### config.mk
export PLATFORM = ihp-sg13g2
export DESIGN_NAME = vending_machine_gen
export DESIGN_NICKNAME = d
export VERILOG_FILES = /design/src/rtl/vending_machine_gen.sv
export SDC_FILE = /design/constraint.sdc
export NUM_CORES = 1
export LEC_CHECK = 0
export BUFFER_PORTS_ARGS = -buffer_cell sg13g2_buf_4
export CAP_MARGIN = 20
export CORE_MARGIN = 25
export CORE_UTILIZATION = 40
export CTS_CLUSTER_DIAMETER = 80
export CTS_CLUSTER_SIZE = 6
export DETAILED_ROUTE_END_ITERATION = 16
export GPL_TIMING_DRIVEN = 0
export PLACE_DENSITY_LB_ADDON = 0.3
export SLEW_MARGIN = 20
export SYNTH_ARGS = -nofsm -noshare
export SYNTH_HDL_FRONTEND = slang
export SYNTH_SLANG_ARGS = --single-unit
### constraint.sdc
create_clock -name clk -period 1.8 [get_ports clk]
set_input_delay 0.18 -clock clk [delete_from_list [all_inputs] [get_ports clk]]
set_output_delay 0.18 -clock clk [all_outputs]
set_load 0.1 [all_outputs]
### src/rtl/vending_machine_gen.sv
`default_nettype none
// ============================================================================
// Module   : vending_machine_gen
// Brief    : Parametrised vending controller. Credits coins, dispenses one
//            selected drink per transaction from a per-slot stock, then pays
//            change one coin per cycle using greedy 50/10/5/1 denominations.
//            Supports cancel/refund, sold-out flags and restocking.
// Revision : 1.0 - initial release
// ============================================================================
module vending_machine_gen #(
    parameter int                          MONEY_W    = 8,
    parameter int                          N_DRINK    = 4,
    parameter int                          SEL_W      = 3,
    parameter logic [N_DRINK*MONEY_W-1:0]  PRICE_LIST = {8'd25, 8'd20, 8'd15, 8'd10},
    parameter int                          STOCK_W    = 4,
    parameter int                          STOCK_INIT = 5,
    parameter int                          MAX_CREDIT = 200
) (
    input  logic               clk,
    input  logic               reset,
    input  logic [MONEY_W-1:0] coin,
    input  logic [SEL_W-1:0]   drink_choose,
    input  logic               cancel,
    input  logic               restock,
    input  logic [SEL_W-1:0]   restock_sel,
    output logic [2:0]         state,
    output logic [MONEY_W-1:0] total_money,
    output logic [SEL_W-1:0]   drink_out,
    output logic               drink_valid,
    output logic [MONEY_W-1:0] change_coin,
    output logic               change_valid,
    output logic               coin_reject,
    output logic [N_DRINK-1:0] sold_out
);

    localparam logic [2:0] c_IDLE   = 3'd0;
    localparam logic [2:0] c_CREDIT = 3'd1;
    localparam logic [2:0] c_VEND   = 3'd2;
    localparam logic [2:0] c_CHANGE = 3'd3;

    localparam logic [MONEY_W-1:0] c_D1  = MONEY_W'(1);
    localparam logic [MONEY_W-1:0] c_D5  = MONEY_W'(5);
    localparam logic [MONEY_W-1:0] c_D10 = MONEY_W'(10);
    localparam logic [MONEY_W-1:0] c_D50 = MONEY_W'(50);
    localparam logic [MONEY_W:0]   c_MAX = (MONEY_W+1)'(MAX_CREDIT);
    localparam logic [STOCK_W-1:0] c_STOCK_INIT = STOCK_W'(STOCK_INIT);

    logic [2:0]                      r_state;
    logic [2:0]                      w_state_nxt;
    logic [MONEY_W-1:0]              r_total;
    logic [MONEY_W-1:0]              w_total_nxt;
    logic [MONEY_W-1:0]              r_last_coin;
    logic [N_DRINK-1:0][STOCK_W-1:0] r_stock;
    logic [N_DRINK-1:0][STOCK_W-1:0] w_stock_nxt;
    logic [SEL_W-1:0]                r_drink_out;
    logic [SEL_W-1:0]                w_drink_out_nxt;
    logic                            r_drink_valid;
    logic                            w_drink_valid_nxt;
    logic [MONEY_W-1:0]              r_change_coin;
    logic [MONEY_W-1:0]              w_change_coin_nxt;
    logic                            r_change_valid;
    logic                            w_change_valid_nxt;
    logic                            r_coin_reject;
    logic                            w_coin_reject_nxt;

    logic                            w_coin_edge;
    logic                            w_coin_ok;
    logic [MONEY_W:0]                w_sum;
    logic                            w_coin_accept;
    logic [MONEY_W-1:0]              w_price;
    logic                            w_sel_in_range;
    logic                            w_sel_stock_ok;
    logic                            w_sel_valid;
    logic [MONEY_W-1:0]              w_change_d;

    // One credit event per insertion: only the 0 -> nonzero transition counts,
    // and the add is one bit wider so the credit limit check cannot wrap.
    assign w_coin_edge   = (coin != '0) && (r_last_coin == '0);
    assign w_coin_ok     = (coin == c_D1) || (coin == c_D5) || (coin == c_D10) || (coin == c_D50);
    assign w_sum         = {1'b0, r_total} + {1'b0, coin};
    assign w_coin_accept = w_coin_edge && w_coin_ok && (w_sum <= c_MAX) &&
                           ((r_state == c_IDLE) || (r_state == c_CREDIT));

    // Look up price and stock availability of the requested slot
    always_comb begin
        w_price        = '0;
        w_sel_in_range = 1'b0;
        w_sel_stock_ok = 1'b0;
        for (int k = 0; k < N_DRINK; k++) begin
            if (drink_choose == SEL_W'(k + 1)) begin
                w_sel_in_range = 1'b1;
                w_price        = PRICE_LIST[k*MONEY_W +: MONEY_W];
                w_sel_stock_ok = (r_stock[k] != '0);
            end
        end
    end

    assign w_sel_valid = w_sel_in_range && w_sel_stock_ok && (r_total >= w_price);

    // Greedy change denomination: largest coin not exceeding remaining credit
    always_comb begin
        if (r_total >= c_D50) begin
            w_change_d = c_D50;
        end else if (r_total >= c_D10) begin
            w_change_d = c_D10;
        end else if (r_total >= c_D5) begin
            w_change_d = c_D5;
        end else begin
            w_change_d = c_D1;
        end
    end

    // State register
    always_ff @(posedge clk or negedge reset) begin
        if (!reset) begin
            r_state <= c_IDLE;
        end else begin
            r_state <= w_state_nxt;
        end
    end

    // Next-state logic; in CREDIT a coin edge outranks cancel, which outranks selection
    always_comb begin
        w_state_nxt = r_state;
        case (r_state)
            c_IDLE: begin
                if (w_coin_accept) begin
                    w_state_nxt = c_CREDIT;
                end
            end
            c_CREDIT: begin
                if (!w_coin_edge) begin
                    if (cancel) begin
                        w_state_nxt = c_CHANGE;
                    end else if (w_sel_valid) begin
                        w_state_nxt = c_VEND;
                    end
                end
            end
            c_VEND: begin
                w_state_nxt = (r_total != '0) ? c_CHANGE : c_IDLE;
            end
            c_CHANGE: begin
                // Leave on the same edge that pays out the last coin
                if ((r_total == '0) || (r_total == w_change_d)) begin
                    w_state_nxt = c_IDLE;
                end
            end
            default: w_state_nxt = c_IDLE;
        endcase
    end

    // Datapath and pulse outputs for the coming cycle
    always_comb begin
        w_total_nxt        = r_total;
        w_stock_nxt        = r_stock;
        w_drink_out_nxt    = '0;
        w_drink_valid_nxt  = 1'b0;
        w_change_coin_nxt  = '0;
        w_change_valid_nxt = 1'b0;
        w_coin_reject_nxt  = w_coin_edge && !w_coin_accept;
        case (r_state)
            c_IDLE: begin
                if (w_coin_accept) begin
                    w_total_nxt = w_sum[MONEY_W-1:0];
                end
                if (restock) begin
                    for (int k = 0; k < N_DRINK; k++) begin
                        if (restock_sel == SEL_W'(k + 1)) begin
                            w_stock_nxt[k] = '1;
                        end
                    end
                end
            end
            c_CREDIT: begin
                if (w_coin_accept) begin
                    w_total_nxt = w_sum[MONEY_W-1:0];
                end else if (!w_coin_edge && !cancel && w_sel_valid) begin
                    w_drink_out_nxt   = drink_choose;
                    w_drink_valid_nxt = 1'b1;
                    w_total_nxt       = r_total - w_price;
                    for (int k = 0; k < N_DRINK; k++) begin
                        if (drink_choose == SEL_W'(k + 1)) begin
                            w_stock_nxt[k] = r_stock[k] - STOCK_W'(1);
                        end
                    end
                end
            end
            c_CHANGE: begin
                if (r_total != '0) begin
                    w_change_coin_nxt  = w_change_d;
                    w_change_valid_nxt = 1'b1;
                    w_total_nxt        = r_total - w_change_d;
                end
            end
            default: ;
        endcase
    end

    // Datapath, stock and output registers; reset discards any pending credit
    always_ff @(posedge clk or negedge reset) begin
        if (!reset) begin
            r_total        <= '0;
            r_last_coin    <= '0;
            r_stock        <= {N_DRINK{c_STOCK_INIT}};
            r_drink_out    <= '0;
            r_drink_valid  <= 1'b0;
            r_change_coin  <= '0;
            r_change_valid <= 1'b0;
            r_coin_reject  <= 1'b0;
        end else begin
            r_total        <= w_total_nxt;
            r_last_coin    <= coin;
            r_stock        <= w_stock_nxt;
            r_drink_out    <= w_drink_out_nxt;
            r_drink_valid  <= w_drink_valid_nxt;
            r_change_coin  <= w_change_coin_nxt;
            r_change_valid <= w_change_valid_nxt;
            r_coin_reject  <= w_coin_reject_nxt;
        end
    end

    generate
        for (genvar k = 0; k < N_DRINK; k++) begin : g_sold_out
            assign sold_out[k] = (r_stock[k] == '0);
        end
    endgenerate

    assign state        = r_state;
    assign total_money  = r_total;
    assign drink_out    = r_drink_out;
    assign drink_valid  = r_drink_valid;
    assign change_coin  = r_change_coin;
    assign change_valid = r_change_valid;
    assign coin_reject  = r_coin_reject;

endmodule
`default_nettype wire

### ihp-sg13g2_excerpts/config.mk
# Some lines of ihp-sg13g2/config.mk
# The design's config.mk overrides what is set with ?=.
export DONT_USE_CELLS += \
sg13g2_lgcp_1 \
sg13g2_sighold \
sg13g2_slgcp_1 \
sg13g2_dfrbp_2
export CORE_MARGIN ?= 17.5
export PLACE_DENSITY ?= 0.65
export MIN_ROUTING_LAYER    ?= Metal2
export MAX_ROUTING_LAYER    ?= Metal5
### ihp-sg13g2_excerpts/tech.lef
# Some lines of ihp-sg13g2/lef/sg13g2_tech.lef
LAYER Metal1
  TYPE ROUTING ;
  DIRECTION HORIZONTAL ;
  PITCH 0.42 ;
  WIDTH 0.16 ;
END Metal1
LAYER Metal2
  TYPE ROUTING ;
  DIRECTION VERTICAL ;
  PITCH 0.48 ;
  WIDTH 0.20 ;
END Metal2
LAYER Metal3
  TYPE ROUTING ;
  DIRECTION HORIZONTAL ;
  PITCH 0.42 ;
  WIDTH 0.20 ;
END Metal3
LAYER Metal4
  TYPE ROUTING ;
  DIRECTION VERTICAL ;
  PITCH 0.48 ;
  WIDTH 0.20 ;
END Metal4
LAYER Metal5
  TYPE ROUTING ;
  DIRECTION HORIZONTAL ;
  PITCH 0.42 ;
  WIDTH 0.20 ;
END Metal5
# Some lines of ihp-sg13g2/lef/sg13g2_stdcell.lef
SITE CoreSite
  CLASS CORE ;
  SIZE 0.48 BY 3.78 ;
END CoreSite
### ihp-sg13g2_excerpts/setRC.tcl
# Some lines of ihp-sg13g2/setRC.tcl
# Resistance in kohm and capacitance in pF, per um of wire. Final timing uses extracted values instead.
set_layer_rc -layer Metal2 -resistance 2.53519E-03 -capacitance 1.69121E-04
set_layer_rc -layer Metal3 -resistance 1.54329E-03 -capacitance 1.82832E-04
set_layer_rc -layer Metal4 -resistance 6.31424E-04 -capacitance 1.66454E-04
set_layer_rc -layer Metal5 -resistance 6.84051E-04 -capacitance 8.57431E-05
set_wire_rc -signal -resistance 2.07259E-03 -capacitance 1.73072E-04
set_wire_rc -clock -resistance 2.48603E-03 -capacitance 1.44812E-04
### ihp-sg13g2_excerpts/cells.lib
/* Excerpt of the cell library that the flow read, with its values unchanged. It holds, for a
   selection of cell families, the type with the most instances after synthesis (run 1). It also
   covers part of the worst setup path after synthesis (run 1). Delay tables are given for some arcs
   of that path. Other cells, attributes and tables are omitted. */
/* ihp-sg13g2/lib/sg13g2_stdcell_typ_1p20V_25C.lib */
library (sg13g2_stdcell_typ_1p20V_25C) {
  delay_model : table_lookup;
  capacitive_load_unit (1,pf);
  leakage_power_unit : "1pW";
  time_unit : "1ns";
  voltage_unit : "1V";
  nom_temperature : 25;
  nom_voltage : 1.2;
  operating_conditions (sg13g2_stdcell_typ_1p20V_25C) {
    process : 1;
    temperature : 25;
    voltage : 1.2;
  }
  lu_table_template (TIMING_DELAY_7x7ds1) {
    variable_1 : input_net_transition;
    variable_2 : total_output_net_capacitance;
  }
  cell (sg13g2_buf_2) {
    area : 9.072;
    pin (X) {
      direction : "output";
      function : "A";
      timing () {
        related_pin : "A";
        timing_sense : positive_unate;
        timing_type : combinational;
        cell_fall (TIMING_DELAY_7x7ds1) {
          index_1 ("0.0186, 0.0966, 0.174, 0.3294, 0.6408, 1.263, 2.5074");
          index_2 ("0.001, 0.0468, 0.078, 0.1296, 0.216, 0.36, 0.6");
          values ( \
            "0.0610477, 0.122568, 0.157706, 0.215185, 0.311077, 0.470558, 0.736255", \
            "0.0973287, 0.160149, 0.195372, 0.252816, 0.348678, 0.508213, 0.773823", \
            "0.121182, 0.185907, 0.221283, 0.278717, 0.374545, 0.533945, 0.799671", \
            "0.154834, 0.224317, 0.259635, 0.317004, 0.4127, 0.572011, 0.837483", \
            "0.200369, 0.278554, 0.314848, 0.371552, 0.466412, 0.625818, 0.890958", \
            "0.25536, 0.348347, 0.386094, 0.442896, 0.537948, 0.696205, 0.961124", \
            "0.323575, 0.436744, 0.478766, 0.539276, 0.635419, 0.794093, 1.05872" \
          );
        }
      }
    }
    pin (A) {
      direction : "input";
      capacitance : 0.00261926;
    }
  }
  cell (sg13g2_dfrbpq_1) {
    area : 48.9888;
    cell_leakage_power : 510.516;
    pin (Q) {
      direction : "output";
      function : "IQ";
      timing () {
        related_pin : "CLK";
        timing_sense : non_unate;
        timing_type : rising_edge;
        cell_rise (TIMING_DELAY_7x7ds1) {
          index_1 ("0.0186, 0.0966, 0.174, 0.3294, 0.6408, 1.263, 2.5074");
          index_2 ("0.001, 0.0234, 0.039, 0.0648, 0.108, 0.18, 0.3");
          values ( \
            "0.156312, 0.221556, 0.264872, 0.336742, 0.456284, 0.655461, 0.98727", \
            "0.193883, 0.259702, 0.303134, 0.374646, 0.494267, 0.693571, 1.02603", \
            "0.219552, 0.28525, 0.328671, 0.400172, 0.519756, 0.718981, 1.05283", \
            "0.258003, 0.323679, 0.367198, 0.438686, 0.558207, 0.75734, 1.0894", \
            "0.313349, 0.378983, 0.422406, 0.494019, 0.613563, 0.812697, 1.14462", \
            "0.389671, 0.455303, 0.498808, 0.570266, 0.689911, 0.889149, 1.22102", \
            "0.492522, 0.55849, 0.601935, 0.673454, 0.793027, 0.992345, 1.32417" \
          );
        }
      }
    }
    pin (CLK) {
      direction : "input";
      capacitance : 0.00276968;
    }
    pin (D) {
      direction : "input";
      capacitance : 0.00141962;
    }
    pin (RESET_B) {
      direction : "input";
      capacitance : 0.00508666;
    }
    ff (IQ,IQN) {
      clear : "RESET_B'";
      clocked_on : "CLK";
      next_state : "D";
    }
  }
  cell (sg13g2_nor2_1) {
    area : 7.2576;
    cell_leakage_power : 82.9235;
    pin (Y) {
      direction : "output";
      function : "!(A+B)";
      timing () {
        related_pin : "B";
        timing_sense : negative_unate;
        timing_type : combinational;
        cell_rise (TIMING_DELAY_7x7ds1) {
          index_1 ("0.0186, 0.0966, 0.174, 0.3294, 0.6408, 1.263, 2.5074");
          index_2 ("0.001, 0.0234, 0.039, 0.0648, 0.108, 0.18, 0.3");
          values ( \
            "0.0354437, 0.167884, 0.257977, 0.406183, 0.654438, 1.06774, 1.75696", \
            "0.0583183, 0.203188, 0.293381, 0.442158, 0.690831, 1.10461, 1.79402", \
            "0.0706742, 0.236449, 0.327929, 0.476635, 0.725244, 1.14, 1.82824", \
            "0.0875366, 0.294866, 0.395804, 0.54924, 0.798443, 1.21217, 1.90141", \
            "0.110238, 0.382659, 0.507416, 0.682432, 0.944948, 1.36212, 2.05097", \
            "0.139966, 0.503209, 0.664244, 0.885028, 1.19355, 1.64636, 2.34522", \
            "0.178398, 0.659607, 0.878351, 1.16965, 1.5666, 2.11326, 2.89652" \
          );
        }
      }
    }
    pin (A) {
      direction : "input";
      capacitance : 0.00304068;
    }
    pin (B) {
      direction : "input";
      capacitance : 0.00291906;
    }
  }
  cell (sg13g2_o21ai_1) {
    area : 9.072;
    cell_leakage_power : 126.64;
    pin (Y) {
      direction : "output";
      function : "!((A1+A2)*B1)";
    }
    pin (A1) {
      direction : "input";
      capacitance : 0.00337155;
    }
    pin (A2) {
      direction : "input";
      capacitance : 0.0033406;
    }
    pin (B1) {
      direction : "input";
      capacitance : 0.00320963;
    }
  }
}
# Word-level counts from Yosys, hierarchy flattened
# Index checks and enable logic that the tools add are counted.
# word_totals
reg_bits	49
out_inout_bits	29
elab_cells	144
# op_classes
add_sub_neg	7
order_cmp	5
n_eq_ne	33
muxes	49
n_reduce_logical	38
# op_table
op	n
$mux 8	8
$mux 16	3
$mux 4	11
$pmux 16 s2	1
$mux 3	9
$pmux 8 s3	1
$reduce_and 6->1	4
$eq 3x2->1 const B	6
$ne 2x1->1 const B	9
$logic_not 4->1	4
$logic_not 8->1	2
$reduce_bool 4->1	4
$reduce_bool 8->1	2
$sub 4x1->4 const B	4
$sub 8x8->8	2
$mux 1	13
$ne 2x2->1 const B	6
$pmux 3 s4	1
$add 8x8->9	1
$eq 3x1->1 const B	3
$le 9x8->1 const B	1
$logic_and 1x1->1	9
$eq 8x1->1 const B	1
$eq 8x3->1 const B	1
other kinds (18)	26

# Depth between registers and ports, before layout
# Gate-level depths: netlist (run 1).
# depth
ltp_word	11
mapped_depth	14
mapped_depth_nobuf	10

# Worst setup path after synthesis (run 1)
# OpenSTA, ideal clock, no wires.
# synth_path
kind	register to register
start	reg r_stock[4] (netlist name)
end	reg r_total[0], in the netlist total_money[0]
setup_ns	0.119
arrival_time_ns	2.050
setup_slack_ns	-0.369
path_stages_with_launch	13
cell_sequence	dfrbpq_1 -> nand3b_1 -> nor2_1 -> o21ai_1 -> a221oi_1 -> or4_1 -> a21oi_1 -> buf_2 -> or2_1 -> buf_1 -> a221oi_1 -> a21oi_1 -> a21o_1
# synth_via
elab_chain_cells	9
# synth_rtl
item	line	source
start, declared	53	logic [N_DRINK-1:0][STOCK_W-1:0] r_stock;
start signal, assigned	205	r_stock <= {N_DRINK{c_STOCK_INIT}};
start signal, assigned	214	r_stock <= w_stock_nxt;
$reduce_bool 4->1	93	w_sel_stock_ok = (r_stock[k] != '0);
$mux 1 (3 in series)	90	if (drink_choose == SEL_W'(k + 1)) begin
$logic_and 1x1->1 (2 in series)	98	assign w_sel_valid = w_sel_in_range && w_sel_stock_ok && (r_total >= w_price);
$logic_and 1x1->1	178	end else if (!w_coin_edge && !cancel && w_sel_valid) begin
$ne 3x2->1 (no line)	-	
$reduce_and 4->1 (no line)	-	
end signal, assigned	212	r_total <= w_total_nxt;
end, declared	50	logic [MONEY_W-1:0] r_total;
# No other way between the ends.
# A chain may end at the register's enable or synchronous reset.

# Final worst setup path (run 1)
# layout_path
start	in coin[1]
end	reg r_total[6], in the netlist total_money[6]
# layout_via
elab_chain_cells	9
word_cells_on_any_way	23
# layout_rtl
item	line	source
start, declared	21	input logic [MONEY_W-1:0] coin,
branches (longest 9 deep; another with $add 8x8->9)	-	
# Several ways; the timed one is not identified. The select of a mux whose other input is x is not followed.

# The excerpt's cells in the synthesized netlist (run 1)
# synth_cells_by_type
cell	n	area_um2
nor2_1	69	500.8
o21ai_1	51	462.7
dfrbpq_1	45	2204.5
buf_2	7	63.5
types not in the excerpt (31)	334	3301.3
total	506	6532.7

# Worst setup path after synthesis (run 1), arc by arc
# OpenSTA, ideal clock, no wires.
# synth_launch
kind	register to register
launch_clk_at_ns	0.0000
# synth_arcs
cell	arc	edges	input_slew_ns	fanout	load_pF	cell_delay_ns	out_arrival_ns
dfrbpq_1	CLK to Q	rise to rise	0.0000	6	0.0178	0.1962	0.1962
nand3b_1	C to Y	rise to fall	0.0817	3	0.0084	0.1270	0.3232
nor2_1	B to Y	fall to rise	0.0986	2	0.1035	0.6660	0.9892
o21ai_1	A2 to Y	rise to fall	0.8506	1	0.0029	0.1309	1.1201
a221oi_1	B1 to Y	fall to rise	0.1206	2	0.0054	0.1689	1.2890
or4_1	D to X	rise to rise	0.1385	1	0.0030	0.1131	1.4021
a21oi_1	B1 to Y	rise to fall	0.0279	1	0.0026	0.0287	1.4308
buf_2	A to X	fall to fall	0.0607	10	0.0284	0.1178	1.5486
or2_1	A to X	fall to fall	0.0561	1	0.0022	0.1104	1.6591
buf_1	A to X	fall to fall	0.0264	4	0.0166	0.0944	1.7535
a221oi_1	B1 to Y	fall to rise	0.0599	1	0.0030	0.1272	1.8806
a21oi_1	B1 to Y	rise to fall	0.1085	1	0.0028	0.0521	1.9328
a21o_1	A2 to X	fall to fall	0.0565	1	0.0014	0.1170	2.0497
# synth_path_end
arrival_time_ns	2.0497
required_ns	1.6809
setup_slack_ns	-0.3688

==> qor.yml, run 1 <==
worst_hold_path:
  worstHoldPathType: "in -> reg"
clock_network:
  clk_pin_slew_ns: 0.06
  htree_levels: 3
  clock_path_buffers: 2
  cts_made_buffers: 9
  cts.sinks: 45
  clkLatencyLatePin_ns: 0.24
  clockRootBuffer: "buf_4"
  cts_tree: "built"
synthesis:
  synthDistinctLibCells: 35
  synth_area_mm2: 0.00653
  ys_seq_area_frac: 0.337
  synth_cells: 506
  synth_area_per_cell_um2: 12.9
  synth-seq-cells: 45
  yosys_warnings: 1
detailed_routing:
  routed_wl_um: 17200
  wl_metal2_um: 8080
  dr.pass1.iters: 5
  drtIter0Drc: 474
  wl_per_cell_um: 26.3
  wl_metal3_um: 7530
  vias_per_cell: 6.42
  wl_metal4_um: 1550
  drc_errors: 0
  ant_nets: 0
  vias: 4193
power_and_ir_drop:
  powerDensity_mw_per_mm2: 702
  power_leakage_nw: 519
  ir_worst_vdd_uv: 10800
worst_setup_path:
  crit_arrival_ns: 2.16
  end_kind: "register"
  cpMaxStageDelayCell: "a221oi_1"
  required_ns: 1.91
  crit_chain: "buf_4 > buf_8 > buf_1 > a21o_1 > a221oi_1 > buf_4 > o21ai_1 > buf_1 > nand3_1 > a22oi_1 > a221oi_1 > nand2b_2 > buf_8 > buf_16 > nand3_1 > a21o_1 > a22oi_1"
  start_kind: "input pin"
  path_class: "in -> reg"
  cp_max_fo: 8
  worst_path_largest_cell_delay_ns: 0.26
floorplanning:
  start_util: 0.412
  taps: 0
  dieHeight_um: 178
  dieArea_mm2: 0.0316
  die_x_um: 178
  io-pin-count: 47
  core_region_area_mm2: 0.0159
  num_rows: 33
placed_design:
  gp_congestion: 0.501
  dpl.hpwl_um: 12800
  placedCellCount: 584
  portBuffers: 42
  dpl_worst_slack_ns: -0.677
  place_area_mm2: 0.00744
sta:
  layout_setup_ws_ns: -0.248
  setup_viol: 20
  fmax_mhz: 488
  finalClockSkew_ns: 0.0141
  min_period_over_period: 1.14
  max-slew-margin-rel: 0.893
  whs_ns: 0.0441
  min_period_ns: 2.05
  rsz0062_at_grt: "true"
  finalHoldViolCount: 0
  slew_viol_final: 0
  worst_slew_pin_slew_ns: 0.269
  drv_fanout: 0
grt:
  grt_antenna_before_repair: 0
  grt-ovfl-total: 0
  grt_first_pass_wirelength_um: 27000
  grt_pass1_vias: 4065
  grt_max_degree: 9
  grt_use_total: 0.0743
outcome:
  outcome: "finished with violations"
  violations: "setup timing"
final_layout:
  area_growth_pct: 28.1
  antennaDiodeCount: 0
  final_nets: 667
  post-route-cell-area_mm2: 0.00837
  final.fill_count: 923
  final_cell_mix: "buf_1, nor2_1, buf_4"
  final_cells: 653
  drive_above_1_share: 0.190
  layout_commonest_cell: "buf_1"
flow_run:
  maxCapViolCount: 0
## critical path: cells and delay by family
kind,cells,cell delay [ns]
AOI/OAI and AO/OA,7,0.98
buffers and inverters,7,0.69
and+or+nand+nor,3,0.31
## logic make-up after synthesis
group,after synthesis,share of synthesized area
flops,45,0.337
xor+xnor,19,0.0422
compound gates,138,0.213
mux,7,0.0194
other cells,1,0.00111
simple gates,229,0.308
buf+inv,67,0.0786
## where the power goes
part | internal [W] | total, W | switching (W)
Clock | 0.000209 | 0.000481 | 0.000272
Combinational | 0.00138 | 0.00360 | 0.00222
Sequential | 0.00168 | 0.00180 | 0.000112
## path summary, 6_finish.rpt
check                                     from             end  slack [ns]  cells past startpoint
max in group asynchronous                reset  r_last_coin[3]        0.79                      5
worst min register to register     r_stock[14]     r_stock[14]        0.30                      1
min in group asynchronous                reset      r_stock[7]        0.45                      3
worst max register to register  total_money[0]  total_money[6]       -0.22                     14
worst min-delay path                   coin[2]  r_last_coin[2]        0.04                      1
worst max-delay path                   coin[1]  total_money[6]       -0.25                     17
## area by class of cell
| class | instances | area [µm²] | area share |
|---|---|---|---|
| multi-input cells | 393 | 3930 | 0.469 |
| flip-flops and latches | 45 | 2220 | 0.265 |
| repair buffers | 133 | 1510 | 0.181 |
| plain buffers | 41 | 401 | 0.0479 |
| clock buffers | 12 | 152 | 0.0182 |
| inverters | 23 | 125 | 0.0150 |
| tie cells | 3 | 21.8 | 0.00260 |
| clock inverters | 3 | 16.3 | 0.00195 |
## synthesized netlist by cell type (all sizes together)
cell type,instances,area share
nor2b,14,0.019
buf,44,0.059
or4,4,0.0089
xor2,6,0.013
nand4,9,0.015
dfrbpq,45,0.34
a21o,14,0.027
o21ai,51,0.071
and3,5,0.0097
a21oi,41,0.058
a221oi,7,0.016
and4,1,0.0022
inv,23,0.019
or2,14,0.019
nor4,4,0.0067
xnor2,13,0.029
nor2,70,0.078
nand3b,8,0.016
or3,2,0.0039
a22oi,25,0.042
nand2,37,0.042
nand2b,16,0.024
and2,14,0.019
nand3,19,0.026
mux2,7,0.019
nor3,12,0.018
tielo,1,0.0011
## stage by stage
stage / power, W / util / setup TNS, ns
finish: 0.00588 / 0.528 / -1.81
global route: 0.00624 / 0.528 / -4.11
CTS: 0.00571 / 0.512 / -2.26
detailed placement: 0.00496 / 0.469 / -14.67
global placement: 0.00482 / 0.453 / -5.49
floorplan: 0.00410 / - / -0.973
## timing repair
item | CTS | global route
pin swaps | 25 | 20
resized for setup | 42 | 29
endpoints found under the hold margin | 0 | 6
setup buffers | 47 | 9
hold buffers | 0 | 6
setup endpoints to repair | 30 | 27
## metal layers
| metal | track usage | part of all wire | vias to the layer above |
|---|---|---|---|
| Metal3 | 0.115 | 0.44 | 240 |
| Metal5 | 0 | 0.0027 | - |
| Metal4 | 0.00619 | 0.090 | 9 |
| Metal1 | - | - | 2061 |
| Metal2 | 0.184 | 0.47 | 1883 |
## state kept, by name, indices dropped and copies added, names as in the netlist
signal / count
change_valid: 1
r_last_coin: 8
drink_valid: 1
state: 2
change_coin: 5
total_money: 8
coin_reject: 1
drink_out: 3
r_stock: 16
Note: power is estimated with default switching activity, not from simulation.
==> run 2: changes to the inputs <==
--- a/config.mk
+++ b/config.mk
@@ -8,7 +8,7 @@
 export BUFFER_PORTS_ARGS = -buffer_cell sg13g2_buf_4
 export CAP_MARGIN = 20
 export CORE_MARGIN = 25
-export CORE_UTILIZATION = 40
+export CORE_UTILIZATION = 50
 export CTS_CLUSTER_DIAMETER = 80
 export CTS_CLUSTER_SIZE = 6
 export DETAILED_ROUTE_END_ITERATION = 16
==> qor.yml, run 2 (synthesized netlist as in run 1, its figures left out) <==
final_layout:
  final.fill_count: 650
  antennaDiodeCount: 0
  fin_util: 0.663
  final_nets: 663
  layout_commonest_cell: "buf_1"
  final_cell_mix: "buf_1, nor2_1, buf_4"
  multi_input_area_mm2: 0.00389
  top_register: "r_stock"
  area_growth_pct: 26.6
  seqCellArea_mm2: 0.00222
  drive_above_1_share: 0.181
  largest_reg_flops: 16
grt:
  grt_pass1_vias: 3928
  grt_antenna_before_repair: 0
  grt_max_degree: 9
  grt_first_pass_wirelength_um: 26100
  grt-ovfl-total: 0
  grt_use_total: 0.0849
sta:
  min_period_over_period: 1.16
  whs_ns: 0.0305
  slew_viol_final: 0
  rsz0062_at_grt: "true"
  fmax_mhz: 480
  finalHoldViolCount: 0
  min_period_ns: 2.08
  drv_fanout: 0
  max-slew-margin-rel: 0.872
  setup_viol: 24
  finalClockSkew_ns: 0.00895
  layout_setup_ws_ns: -0.284
  worst_slew_pin_slew_ns: 0.320
worst_setup_path:
  crit_chain: "buf_16 > and3_1 > a221oi_1 > buf_4 > o21ai_1 > nand3_1 > a21o_1 > a221oi_1 > nand2b_2 > buf_8 > mux2_1 > a21oi_2 > a21o_1"
  path_class: "reg -> reg"
  crit_buf_inv: 3
  crit_arrival_ns: 2.20
  start_kind: "register"
  worst_path_largest_cell_delay_ns: 0.22
  end_kind: "register"
  cp_max_fo: 6
  cp_top_family: "compound AO/OA/AOI/OAI gates"
  cpMaxStageDelayCell: "a221oi_1"
  required_ns: 1.92
power_and_ir_drop:
  power_leakage_nw: 313
  powerDensity_mw_per_mm2: 707
  ir_worst_vdd_uv: 10600
floorplanning:
  core_region_area_mm2: 0.0125
  taps: 0
  io-pin-count: 47
  dieArea_mm2: 0.0270
  num_rows: 29
  die_x_um: 164
  start_util: 0.524
  dieHeight_um: 164
worst_hold_path:
  worstHoldPathType: "in -> reg"
detailed_routing:
  ant_nets: 0
  vias: 4361
  drc_errors: 0
  routed_wl_um: 17200
  wl_per_cell_um: 26.6
  drtIter0Drc: 396
  vias_per_cell: 6.73
  dr.pass1.iters: 5
clock_network:
  cts-hold-fix-buffers: 0
  clk_pin_slew_ns: 0.05
  clkLatencyLatePin_ns: 0.24
  cts.sinks: 45
  htree_levels: 3
  clockRootBuffer: "buf_4"
  cts_tree: "built"
  cts_made_buffers: 9
  clock_path_buffers: 2
placed_design:
  dpl_worst_slack_ns: -0.676
  dpl.hpwl_um: 12600
  portBuffers: 42
  gp_congestion: 0.519
flow_run:
  maxCapViolCount: 0
outcome:
  violations: "setup timing"
  outcome: "finished with violations"
## run 2: cell count changes in the layout (fill, tap and decap cells not counted), moves of 2 or more
cell	before	now
dlygate4sd3_1	6	0
buf_8	12	8
nor2_1	57	61
nor2_2	13	9
a21oi_1	36	38
a21oi_2	5	3
buf_16	1	3
buf_4	55	57
## run 2: area by class of cell
class | instances | share of cell area
Multi-Input combinational cell | 393 | 0.470
Buffer | 41 | 0.0480
Tie cell | 3 | 0.00263
Timing Repair Buffer | 129 | 0.176
Sequential cell | 45 | 0.268
Inverter | 23 | 0.0154
Clock inverter | 3 | 0.00197
Clock buffer | 11 | 0.0176
## run 2: timing repair
item                       CTS  global route
setup buffers               42            16
pin swaps                   24            15
gates resized for setup     36            21
setup endpoints to repair   30            27
## run 2: through the flow
step	cells	power [W]	area, µm²	setup TNS, ns
floorplan	508	0.00410	6580	-0.973
global placement	550	0.00479	7190	-5.25
detailed placement	583	0.00495	7430	-13.60
CTS	634	0.00564	8070	-1.52
global route	648	0.00614	8270	-5.15
finish	648	0.00585	8270	-2.74
## run 2: layer usage
metal | routed length, µm | global-route usage | part of all wire | up-vias
Metal1 | - | - | - | 2058
Metal2 | 8040 | 0.210 | 0.47 | 1962
Metal3 | 7340 | 0.130 | 0.43 | 322
Metal4 | 1750 | 0.00934 | 0.10 | 19
Metal5 | 95 | 0 | 0.0055 | -
## run 2: final timing paths
check	endpoint	slack [ns]	start	cells past startpoint
setup / recovery	total_money[0]	-0.28	total_money[0]	13
hold / removal	r_last_coin[4]	0.03	coin[4]	1
setup reg to reg	total_money[0]	-0.28	total_money[0]	13
hold reg to reg	r_stock[14]	0.30	r_stock[14]	1
max in group asynchronous	drink_valid	0.92	reset	4
min in group asynchronous	r_stock[5]	0.32	reset	2
## run 2: power by group
group	switching, W	total, W	internal (W)
combinational	0.00226	0.00361	0.00135
clock	0.000241	0.000442	0.000201
sequential	0.000110	0.00180	0.00169
==> run 3: changes to the inputs <==
--- a/config.mk
+++ b/config.mk
@@ -7,6 +7,7 @@
 export LEC_CHECK = 0
 export BUFFER_PORTS_ARGS = -buffer_cell sg13g2_buf_4
 export CAP_MARGIN = 20
+export CORE_ASPECT_RATIO = 2
 export CORE_MARGIN = 25
 export CORE_UTILIZATION = 50
 export CTS_CLUSTER_DIAMETER = 80
==> qor.yml, run 3 (synthesized netlist as in run 1, its figures left out) <==
final_layout:
  antennaDiodeCount: 0
  fin_util: 0.664
  seqCellArea_mm2: 0.00222
  largest_reg_flops: 16
  final_cell_mix: "buf_1, nor2_1, o21ai_1"
  final.fill_count: 661
  multi_input_area_mm2: 0.00395
  top_register: "r_stock"
  layout_commonest_cell: "buf_1"
  final_nets: 671
  post-route-cell-area_mm2: 0.00846
  area_growth_pct: 29.4
  drive_above_1_share: 0.209
power_and_ir_drop:
  switchingPower_w: 0.00275
  clkPwrFrac: 0.107
  power_leakage_nw: 323
  p_comb_frac: 0.602
  p_seq_frac: 0.291
  powerDensity_mw_per_mm2: 741
  ir_worst_vdd_uv: 8220
  p_int_w: 0.00352
  p_sw_frac: 0.439
sta:
  min_period_over_period: 1.17
  rsz0062_at_grt: "true"
  max-slew-margin-rel: 0.888
  worst_slew_pin_slew_ns: 0.281
  tns_ns: -2.43
  layout_setup_ws_ns: -0.315
  fmax_mhz: 473
  min_period_ns: 2.11
  drv_fanout: 0
  slew_viol_final: 0
  finalClockSkew_ns: 0.00713
  finalHoldViolCount: 0
  setup_viol: 20
  whs_ns: 0.0854
clock_network:
  cts-hold-fix-buffers: 0
  htree_levels: 3
  cts_tree: "built"
  clock_path_buffers: 2
  cts_made_buffers: 9
  cts.sinks: 45
  clkLatencyLatePin_ns: 0.18
  clockRootBuffer: "buf_8"
  clk_pin_slew_ns: 0.03
detailed_routing:
  vias: 4440
  wl_per_cell_um: 28.8
  drtIter0Drc: 519
  ant_nets: 0
  dr.pass1.iters: 5
  routed_wl_um: 18900
  vias_per_cell: 6.76
  drc_errors: 0
floorplanning:
  start_util: 0.513
  dieHeight_um: 212
  num_rows: 42
  core_region_area_mm2: 0.0127
  dieArea_mm2: 0.0277
  taps: 0
  die_x_um: 131
  io-pin-count: 47
worst_setup_path:
  timing.rr.end: "total_money[0]"
  rrSetupSlack_ns: -0.31
  rr_worst_depth: 14
  crit_arrival_ns: 2.17
  start_kind: "register"
  path_class: "reg -> reg"
  end_kind: "register"
  cpMaxStageDelayCell: "dfrbpq_2"
  cp_max_fo: 7
  r2r_start: "total_money[0]"
  worst_path_largest_cell_delay_ns: 0.25
  crit_chain: "a21o_1 > a221oi_1 > buf_4 > o21ai_1 > buf_1 > nand3_1 > a21o_1 > a221oi_1 > buf_2 > nand2b_2 > buf_8 > mux2_1 > a21oi_2 > a21o_1"
  crit_path_frequent_cell: "a21o_1"
  required_ns: 1.86
grt:
  grt_use_total: 0.0928
  grt_antenna_before_repair: 0
  grt_pass1_vias: 4051
  grt-ovfl-total: 0
  grt_max_degree: 9
  grt_first_pass_wirelength_um: 28200
worst_hold_path:
  worstHoldEndpoint: "r_last_coin[3]"
  hold_path_depth: 1
  worstHoldPathType: "in -> reg"
  hp-start: "coin[3]"
flow_run:
  maxCapViolCount: 0
outcome:
  outcome: "finished with violations"
  violations: "setup timing"
placed_design:
  place_area_mm2: 0.00742
  portBuffers: 42
  dpl.hpwl_um: 14400
  gp_congestion: 0.482
[run 3: cell types whose count changed in the layout (fill, tap and decap cells not counted), moves of 4 or more]
cell     delta
buf_1       +4
buf_2       +6
buf_8      +12
a21oi_1     -6
buf_4      -11
a21oi_2     +6
[run 3: layout make-up]
type	instances	share of cell area
timing repair buffer	137	0.176
buffer	41	0.0468
clock buffer	12	0.0277
multi-input combinational	393	0.467
inverter	23	0.0155
clock inverter	3	0.00193
sequential	45	0.262
tie	3	0.00258
[run 3: worst max path at each step]
stage	startpoint	endpoint	slack [ns]
2_1_floorplan	total_money[0]	total_money[6]	-0.17
3_3_place_gp	drink_choose[1]	total_money[3]	-0.50
3_5_place_dp	drink_choose[1]	total_money[3]	-0.81
4_1_cts	total_money[0]	total_money[0]	-0.24
5_1_grt	total_money[0]	total_money[3]	-0.44
6_report	total_money[0]	total_money[0]	-0.31
[run 3: power groups by stage]
stage          Sequential [W]  Clock [W]  Combinational [W]
4_1_cts               0.00181   0.000692            0.00356
3_5_place_dp          0.00182          0            0.00320
5_1_grt               0.00184   0.000719            0.00401
2_1_floorplan         0.00230          0            0.00180
3_3_place_gp          0.00181          0            0.00303
6_report              0.00183   0.000672            0.00377
[run 3: metrics by stage]
stage	setup WS (ns)	instances	power, W
3_3_place_gp	-0.505	550	0.00483
4_1_cts	-0.243	646	0.00606
2_1_floorplan	-0.169	508	0.00410
6_report	-0.315	657	0.00627
5_1_grt	-0.445	657	0.00657
3_5_place_dp	-0.808	582	0.00502
[run 3: critical path: cells and delay by family, from the launching register on]
kind,cells,cell delay (ns)
muxes,1,0.18
DFF,1,0.25
buffers and inverters,4,0.45
and+or+nand+nor,2,0.22
AOI/OAI and AO/OA,7,0.90
[run 3: layer usage]
metal   GRT usage  vias up  wire (µm)
Metal5          0        -         48
Metal4     0.0390       14       3480
Metal1          -     2071          -
Metal2      0.258     1996       9570
Metal3     0.0984      359       5830
[run 3: timing repair]
item	CTS	global route
setup endpoints to repair	30	27
setup buffers	55	18
gates resized for setup	47	30
pin swaps	31	18
